<file path="config.mk">
export PLATFORM = asap7
export DESIGN_NAME = sync_reg_reader
export DESIGN_NICKNAME = d
export VERILOG_FILES = /design/src/rtl/sync_reg_reader.sv
export SDC_FILE = /design/constraint.sdc
export NUM_CORES = 1
export LEC_CHECK = 0
export BUFFER_PORTS_ARGS = -buffer_cell BUFx4_ASAP7_75t_R
export CORE_MARGIN = 1
export CORE_UTILIZATION = 54
export CORNER = WC
export CTS_CLUSTER_DIAMETER = 50
export DETAILED_ROUTE_END_ITERATION = 8
export PLACE_DENSITY_LB_ADDON = 0.08
export SYNTH_ARGS = -nofsm -noshare
export SYNTH_HDL_FRONTEND = slang
export SYNTH_SLANG_ARGS = --single-unit
</file>
<file path="constraint.sdc">
# times in ps, capacitances in fF
create_clock -name r_clk -period 648 [get_ports r_clk]
set_clock_uncertainty 15 [all_clocks]
set_input_delay 162 -clock r_clk [delete_from_list [all_inputs] [get_ports r_clk]]
set_output_delay 162 -clock r_clk [all_outputs]
set_load 2 [all_outputs]
</file>
<file path="src/rtl/sync_reg_reader.sv">
// Captures each new word from an upstream synchronising register into a small FIFO.
// Latency: a captured word is visible on out_data/out_valid one edge after capture when the FIFO was empty.
// Backpressure: out_valid/out_ready handshake; a word captured while full with no pop is dropped and flagged.
// Optional feature: define SYNC_REG_READER_DROP_CNT_EN to add the saturating 8-bit drop_cnt output.
module sync_reg_reader #(
  parameter int SIZE  = 8,
  parameter int DEPTH = 4
) (
  input  logic                     r_clk,
  input  logic                     rst,
  input  logic [SIZE-1:0]          r_data,
  input  logic                     r_empty,
  output logic [SIZE-1:0]          out_data,
  output logic                     out_valid,
  input  logic                     out_ready,
  output logic [$clog2(DEPTH):0]   count,
  output logic                     overflow
`ifdef SYNC_REG_READER_DROP_CNT_EN
  ,
  output logic [7:0]               drop_cnt
`endif
);

  localparam int PW = $clog2(DEPTH);
  localparam int CW = PW + 1;
  localparam logic [CW-1:0] FULL_CNT = CW'(DEPTH);
  localparam logic [CW-1:0] CNT_ONE  = CW'(1);
  localparam logic [PW-1:0] PTR_ONE  = PW'(1);

  logic              empty_q, empty_d;
  logic [PW-1:0]     wr_ptr_q, wr_ptr_d;
  logic [PW-1:0]     rd_ptr_q, rd_ptr_d;
  logic [CW-1:0]     count_q, count_d;
  logic              overflow_q, overflow_d;
  logic [SIZE-1:0]   mem_q [DEPTH];
  logic [SIZE-1:0]   mem_d [DEPTH];

  logic push, pop, full, accept, drop;

  // Falling edge of the upstream empty flag marks exactly one new word; the
  // word is taken at the tail when there is room (or the head leaves this cycle).
  always_comb begin
    empty_d = r_empty;
    push    = !r_empty && empty_q;
    pop     = (count_q != '0) && out_ready;
    full    = (count_q == FULL_CNT);
    accept  = push && (!full || pop);
    drop    = push && full && !pop;
  end

  // Next-state for storage, pointers, occupancy and the sticky overflow flag.
  always_comb begin
    mem_d      = mem_q;
    wr_ptr_d   = wr_ptr_q;
    rd_ptr_d   = rd_ptr_q;
    count_d    = count_q;
    overflow_d = overflow_q | drop;
    if (accept) begin
      mem_d[wr_ptr_q] = r_data;
      wr_ptr_d        = wr_ptr_q + PTR_ONE;
    end
    if (pop) begin
      rd_ptr_d = rd_ptr_q + PTR_ONE;
    end
    case ({accept, pop})
      2'b10:   count_d = count_q + CNT_ONE;
      2'b01:   count_d = count_q - CNT_ONE;
      default: count_d = count_q;
    endcase
  end

  // State registers; reset empties the FIFO and arms empty_q so a low r_empty
  // at the first edge after reset is taken as a new word.
  always_ff @(posedge r_clk or posedge rst) begin
    if (rst) begin
      empty_q    <= 1'b1;
      wr_ptr_q   <= '0;
      rd_ptr_q   <= '0;
      count_q    <= '0;
      overflow_q <= 1'b0;
      mem_q      <= '{default: '0};
    end else begin
      empty_q    <= empty_d;
      wr_ptr_q   <= wr_ptr_d;
      rd_ptr_q   <= rd_ptr_d;
      count_q    <= count_d;
      overflow_q <= overflow_d;
      mem_q      <= mem_d;
    end
  end

  // Outputs come straight from state; out_ready never reaches them combinationally.
  assign out_data  = mem_q[rd_ptr_q];
  assign out_valid = (count_q != '0);
  assign count     = count_q;
  assign overflow  = overflow_q;

`ifdef SYNC_REG_READER_DROP_CNT_EN
  logic [7:0] drop_cnt_q, drop_cnt_d;

  // Saturating count of words discarded because the FIFO was full.
  always_comb begin
    drop_cnt_d = drop_cnt_q;
    if (drop && (drop_cnt_q != 8'hFF)) begin
      drop_cnt_d = drop_cnt_q + 8'd1;
    end
  end

  // Drop counter register.
  always_ff @(posedge r_clk or posedge rst) begin
    if (rst) begin
      drop_cnt_q <= 8'd0;
    end else begin
      drop_cnt_q <= drop_cnt_d;
    end
  end

  assign drop_cnt = drop_cnt_q;
`endif

endmodule
</file>
# Word-level counts from Yosys, hierarchy flattened
# Index checks and enable logic that the tools add are counted.
# totals
reg_bits	41
input_bits	12
wordCells	41
# classes
add_sub_neg	4
magnitude_cmp	3
n_eq_ne	3
mux	7
n_bitwise	3
reduce_logical	12
# op_table
op	count
$bwmux 32	1
$mux 8	3
$bmux 8 s2	1
$demux 8 s2	1
$ge 3x3->1 const B	2
$logic_and 1x1->1	6
$not 2->3	2
$pmux 3 s2	1
$add 2x1->2 const B	2
$add 3x1->3 const B	1
$eq 3x3->1 const B	1
$logic_not 1->1	3
$lt 3x1->1 const B	1
$reduce_bool 3->1	1
$sub 3x1->3 const B	1
$eq 2x1->1 const B	1
$eq 2x2->1 const B	1
$reduce_bool 2->1	1
$logic_or 1x1->1	1
$or 1x1->1	1

# Longest topological paths before layout
# Gate-level depths: netlist (run 1).
# logic_depth
ltp_word	6
depth_mapped	6

# Worst setup path after synthesis (run 1)
# OpenSTA, ideal clock, no wires.
# synth_path
kind	reg-to-output
startpoint	register rd_ptr_q[0]
endpoint	output out_data[0]
arrival_ps	279.7
setup_slack_ps	191.3
path_stages_with_launch	6
n_path_buf	2
path_cell_list	DFFASRHQNx1 -> BUFx2 -> BUFx3 -> NAND2x1 -> OA211x2 -> AO21x1
# synth_via
elab_chain_cells	4
# synth_lines
item	line	text
from (decl)	32	logic [PW-1:0] rd_ptr_q, rd_ptr_d;
from (signal assigned)	85	rd_ptr_q <= rd_ptr_d;
$not 2->3 (not written as such)	93	assign out_data = mem_q[rd_ptr_q];
$bmux 8 s2	93	
$mux 8 (not written as such) (2 in series)	93	
to (decl)	13	output logic [SIZE-1:0] out_data,
# Every way passes these cells. The select of a mux whose other input is x is not followed.

# Worst setup path after layout (run 1)
# layout_path
startpoint	register rd_ptr_q[0]
endpoint	output out_data[3]
# The elaborated chain is that of the path after synthesis.

==> impl_results.md, run 1 <==
- CTS tree: built
- Tot GR Track Use: 0.0732
- Peak Freq: 1680 MHz
- Clock Pin Slew Worst Setup and Hold Paths: 53 ps
- Synthesized area: 33.2 µm²
- CP peak stage delay: 97 ps
- Yosys top cell area share: 0.468
- Synth top cells by count: OA21x2, DFFASRHQNx1, NAND2x1
- Worst hold path class: in2reg
- Status: finished, final reports clean
- DP Cell Count: 342
- Num CTS Buffers: 5
- Clock Sink Count: 41
- Post-synth top flop: DFFASRHQNx1
- Synth top area cells: DFFASRHQNx1, OA21x2, NAND2x1
- Leakage: 329 nW
- Diodes inserted: 0
- IO buf count: 24
- Storage element area: 15.5 µm²
- Routed WL per cell: 1.60 µm
- CP Depth: 5
- HPWL after DPL: 390 µm
- Peak supply drop: 1990 µV
- Fill cell count: 354
- Sequential area share after synthesis: 0.468
- IO Pins: 25
- Share of layout cells above drive strength 1: 0.352
- Worst skew pair latency: 81 ps
- WHS: 75.4 ps
- Synth-to-layout area growth: 15.5%
- Slew of the pin with the lowest slew margin: 197 ps
- Number of post-CTS setup repair buffers: 0
- Worst Reg-to-Reg Cells: 4
- CP Cell Sequence: BUFx2 > NAND2x1 > OA211x2 > AO21x1 > BUFx4
- Antenna viol nets, final: 0
- Crit start category: flop
- Total power: 0.329 mW
- Share of async-settable or async-resettable flops after synthesis: 1.00
- YS warnings: 1
- Crit path arrival time: 418 ps
- Yosys cell types: 28
- Routed via count: 2189
- Final non-filler cell total: 349
- Final net count: 305
- Hold Crit Depth: 1
- Crit path max fanout: 20
- # setup viols final: 0
- #FFs+latches synth: 41
- Die Ht: 9.84 µm
- Hold_buf cts: 0
- Unrepaired setup endpoints after global routing: false
- CP max stage cell: DFFASRHQNx1
- Gr ovfl total: 0
- CTS root buf: BUFx2
- Iter 0 DRT Violations: 18
- Final instance area: 38.4 µm²
- Slew HR: 0.385
- Top delay family on crit path: buffers and inverters
- Bufs and invs on worst path: 2
- Final WS setup: 53.4 ps
- Starting Density: 0.565
- Final period util: 0.918
- Max_cap viols: 0
- Max H-tree Level: 2
- PwrDens: 8560 nW/µm²
- Crit path capture type: output port
- Final min period: 595 ps
- Setup CP Type: reg2out
- Area after DPL: 37.7 µm²
- Largest net degree at the start of global routing: 30
- Multi-input logic area: 14.6 µm²
- Vias in the first global route: 2035
- CTS resizes: 0
- Biggest area consumer among synthesized cells: DFFASRHQNx1
- Full die area: 96.9 µm²
- Routed vias/inst: 6.27
- First-pass GRT wire length: 917 µm
- Placeable Area: 58.8 µm²
- Worst Path Required: 471 ps
- DRC: 0
- Syn avg cell area: 0.143 µm²
- Setup TNS: 0 ps
- Bufs on Longest Clock Path: 2
- Dpl ws: 150 ps
- Drt total wl: 559 µm
- Count leader, synth: OA21x2
- GPL Wtd Cong: 0.528
- Drt pass-1 iters: 2
- Row count: 28
- Post-Syn Instances: 233
- Finished Core Util: 0.653
- Max-slew violation count: 0
- Die width: 9.84 µm
- Fin. Hold Viols: 0
-- layout by cell type, fill, tap and decap left out, types with 2 or more instances in the layout --
master and n:
OA21x2 42, DFFASRHQNx1 41, TIEHIx1 41, NAND2x1 37, INVx1 32, AO21x1 26, BUFx4 24, OA211x2 11
BUFx2 8, OR2x2 4, OR3x1 4, NOR2x1 2, AO211x2 2, NAND2x2 2, AOI21x1 2, XNOR2x2 2
-- power breakdown --
part | leakage [nW] | switching, mW | internal [mW]
clock network | 10.0 | 0.0184 | 0.0118
registers | 106 | 0.0263 | 0.101
logic | 213 | 0.0702 | 0.101
-- logic make-up after synthesis --
kind of cell,count (synthesis),synth area share
compound gates,85,0.264
xor+xnor,4,0.0198
buf+inv,47,0.0900
flops,41,0.468
other cells,1,0.00132
simple gates,55,0.157
-- routing by layer --
| layer | global-route usage | part of all wire | routed length [µm] | up-vias |
|---|---|---|---|---|
| M7 | 0 | 0 | 0 | - |
| M6 | 0 | 0 | 0 | 0 |
| M5 | 0.0221 | 0.027 | 15 | 0 |
| M4 | 0.0216 | 0.072 | 40 | 20 |
| M3 | 0.151 | 0.51 | 287 | 102 |
| M2 | 0.163 | 0.39 | 216 | 1233 |
| M1 | - | - | - | 834 |
-- cell type report --
class	count	area share
well taps	56	0.0426
clock buffers	6	0.0148
multi-input cells	144	0.381
repair buffers	27	0.0695
inverters	33	0.0380
tie cells	41	0.0467
clock inverters	1	0.00190
flip-flops and latches	41	0.405
-- state kept, by name, indices dropped and copies added (netlist names) --
register and count:
wr_ptr_q 2, rd_ptr_q 2, mem_q 32, overflow 1
empty_q 1, count 3
-- path summary, 6_finish.rpt --
check / startpoint / to / slack, ps
min: r_empty / empty_q / 75
min in group asynchronous: rst / mem_q[26] / 114
max reg2reg: count[2] / mem_q[17] / 215
max: rd_ptr_q[0] / out_data[3] / 53
min reg2reg: overflow / overflow / 84
max in group asynchronous: rst / mem_q[9] / 351
-- worst reg2reg max path, delay by kind of cell (launching register included) --
family / cells / stage delay, ps
DFF: 1 / 154
AOI/OAI and AO/OA: 2 / 128
and+or+nand+nor: 2 / 108
Power figures use the tool's default switching activity.
==> run 2, diff against run 1 <==
GPL_TIMING_DRIVEN = 0   (was unset)
PLACE_DENSITY = 0.8   (was unset)
PLACE_DENSITY_LB_ADDON = unset   (was 0.08)
==> run 2 against run 1 <==
Non-clock buffer count grew 12; cell count grew 3.7%; combinational power increased by 11%; clock-buffer cell count stayed put; wire length rose by 9.3%; sequential power fell by 6%; highest routed layer unchanged.
==> impl_results.md, run 2 (synthesis gave the netlist of run 1 again) <==
- Setup TNS: 0 ps (unchanged)
- Crit path max fanout: 10 (was 20)
- Leakage: 371 nW (was 329 nW)
- Area after DPL: 39.3 µm² (was 37.7 µm²)
- Worst Path Required: 471 ps (about the same)
- Drt total wl: 611 µm (was 559 µm)
- Full die area: 96.9 µm² (unchanged)
- Top delay family on crit path: buffers and inverters (unchanged)
- CP max stage cell: DFFASRHQNx1 (unchanged)
- Slew HR: 0.622 (was 0.385)
- Largest net degree at the start of global routing: 19 (was 30)
- CTS resizes: 0 (unchanged)
- Unrepaired setup endpoints after global routing: false (unchanged)
- Most flops, register: mem_q (unchanged)
- Tot GR Track Use: 0.0805 (was 0.0732)
- Drt pass-1 iters: 3 (was 2)
- Max-slew violation count: 0 (unchanged)
- Crit start category: flop (unchanged)
- Final net count: 317 (was 305)
- Number of post-CTS setup repair buffers: 0 (unchanged)
- Gr ovfl total: 0 (unchanged)
- CP peak stage delay: 92 ps (was 97 ps)
- CP Launch Point: rd_ptr_q[0] (unchanged)
- First-pass GRT wire length: 996 µm (was 917 µm)
- Number of flip-flops in the largest register: 32 (unchanged)
- Worst skew pair latency: 82 ps (was 81 ps)
- Crit path arrival time: 434 ps (was 418 ps)
- Final min period: 611 ps (was 595 ps)
- CP Cell Sequence: BUFx2 > BUFx3 > NAND2x1 > OA211x2 > AO21x1 > BUFx4 (was BUFx2 > NAND2x1 > OA211x2 > AO21x1 > BUFx4)
- Slew of the pin with the lowest slew margin: 121 ps (was 197 ps)
- Share of layout cells above drive strength 1: 0.379 (was 0.352)
- Num CTS Buffers: 5 (unchanged)
- Most frequent cells in the layout: OA21x2, DFFASRHQNx1, TIEHIx1 (unchanged)
- Peak Freq: 1640 MHz (was 1680 MHz)
- Worst hold path class: in2reg (unchanged)
- Max H-tree Level: 2 (unchanged)
- Most common cell after layout, fill and taps aside: OA21x2 (unchanged)
- Final period util: 0.943 (was 0.918)
- Starting Density: 0.565 (unchanged)
- Hold Crit Depth: 1 (unchanged)
- Vias in the first global route: 2084 (was 2035)
- Peak supply drop: 1760 µV (was 1990 µV)
- Antenna viol nets, final: 0 (unchanged)
- Row count: 28 (unchanged)
- Fin. Hold Viols: 0 (unchanged)
- Hold wc startpoint: r_empty (unchanged)
- Iter 0 DRT Violations: 62 (was 18)
- Max_cap viols: 0 (unchanged)
- Setup CP Type: reg2out (unchanged)
- Clock Sink Count: 41 (unchanged)
- # setup viols final: 0 (unchanged)
- Die width: 9.84 µm (unchanged)
- Worst Reg-to-Reg Cells: 5 (was 4)
- PwrDens: 8530 nW/µm² (was 8560 nW/µm²)
- IO buf count: 23 (was 24)
- Routed via count: 2291 (was 2189)
- Clock Pin Slew Worst Setup and Hold Paths: 61 ps (was 53 ps)
- Die Ht: 9.84 µm (unchanged)
- Placeable Area: 58.8 µm² (unchanged)
- Fill cell count: 320 (was 354)
- Routed vias/inst: 6.33 (was 6.27)
- CP Depth: 6 (was 5)
- Crit path capture type: output port (unchanged)
- Hold_buf cts: 0 (unchanged)
- Diodes inserted: 0 (unchanged)
- Final instance area: 40.1 µm² (was 38.4 µm²)
- Status: finished, final reports clean (unchanged)
- IO Pins: 25 (unchanged)
- Routed WL per cell: 1.69 µm (was 1.60 µm)
- Reg-to-reg startpoint: count[2] (unchanged)
- Bufs and invs on worst path: 3 (was 2)
- GPL Wtd Cong: 0.558 (was 0.528)
- HPWL after DPL: 438 µm (was 390 µm)
- DRC: 0 (unchanged)
- CTS tree: built (unchanged)
- Synth-to-layout area growth: 20.6% (was 15.5%)
- Bufs on Longest Clock Path: 2 (unchanged)
- CTS root buf: BUFx2 (unchanged)
==> run 2: cell type report <==
cell class                      count  area (µm²)  area share
Sequential cell                    41        15.5       0.388
Timing Repair Buffer               25        2.73      0.0681
Inverter                           33        1.46      0.0364
Tap cell                           56        1.63      0.0408
Multi-Input combinational cell    144        14.6       0.365
Buffer                             14        1.55      0.0386
Clock buffer                        6       0.569      0.0142
Tie cell                           41        1.79      0.0448
Clock inverter                      2       0.146     0.00364
==> run 2: worst paths after layout <==
| kind | to | slack [ps] |
|---|---|---|
| max | out_data[0] | 37 |
| min | empty_q | 71 |
| max reg2reg | mem_q[1] | 246 |
| min reg2reg | overflow | 85 |
| max in group asynchronous | wr_ptr_q[0] | 394 |
| min in group asynchronous | mem_q[4] | 80 |
==> run 2: layer usage <==
layer	vias to the layer above	GRT usage	wire, µm
M4	21	0.0258	64
M7	-	0	0
M6	0	0	0
M5	0	0.0221	15
M2	1261	0.176	210
M3	151	0.168	319
M1	858	-	-
==> run 2: where the power goes <==
part,leakage [nW],internal (mW),total (mW),switching (mW)
clock network,11.1,0.0124,0.0321,0.0197
registers,106,0.101,0.120,0.0185
logic,254,0.108,0.190,0.0820
==> run 2: metrics by stage <==
stage	util	setup slack [ps]	std cells	hold WS (ps)	total power, mW
final	0.681	36.8	362	71.4	0.342
after global placement	0.662	117	352	84.9	0.308
after detailed placement	0.669	140	354	86.2	0.312
after floorplan	-	191	273	85.4	0.269
after global routing	0.681	23.8	362	64.9	0.354
after CTS	0.681	38.1	362	70.1	0.342
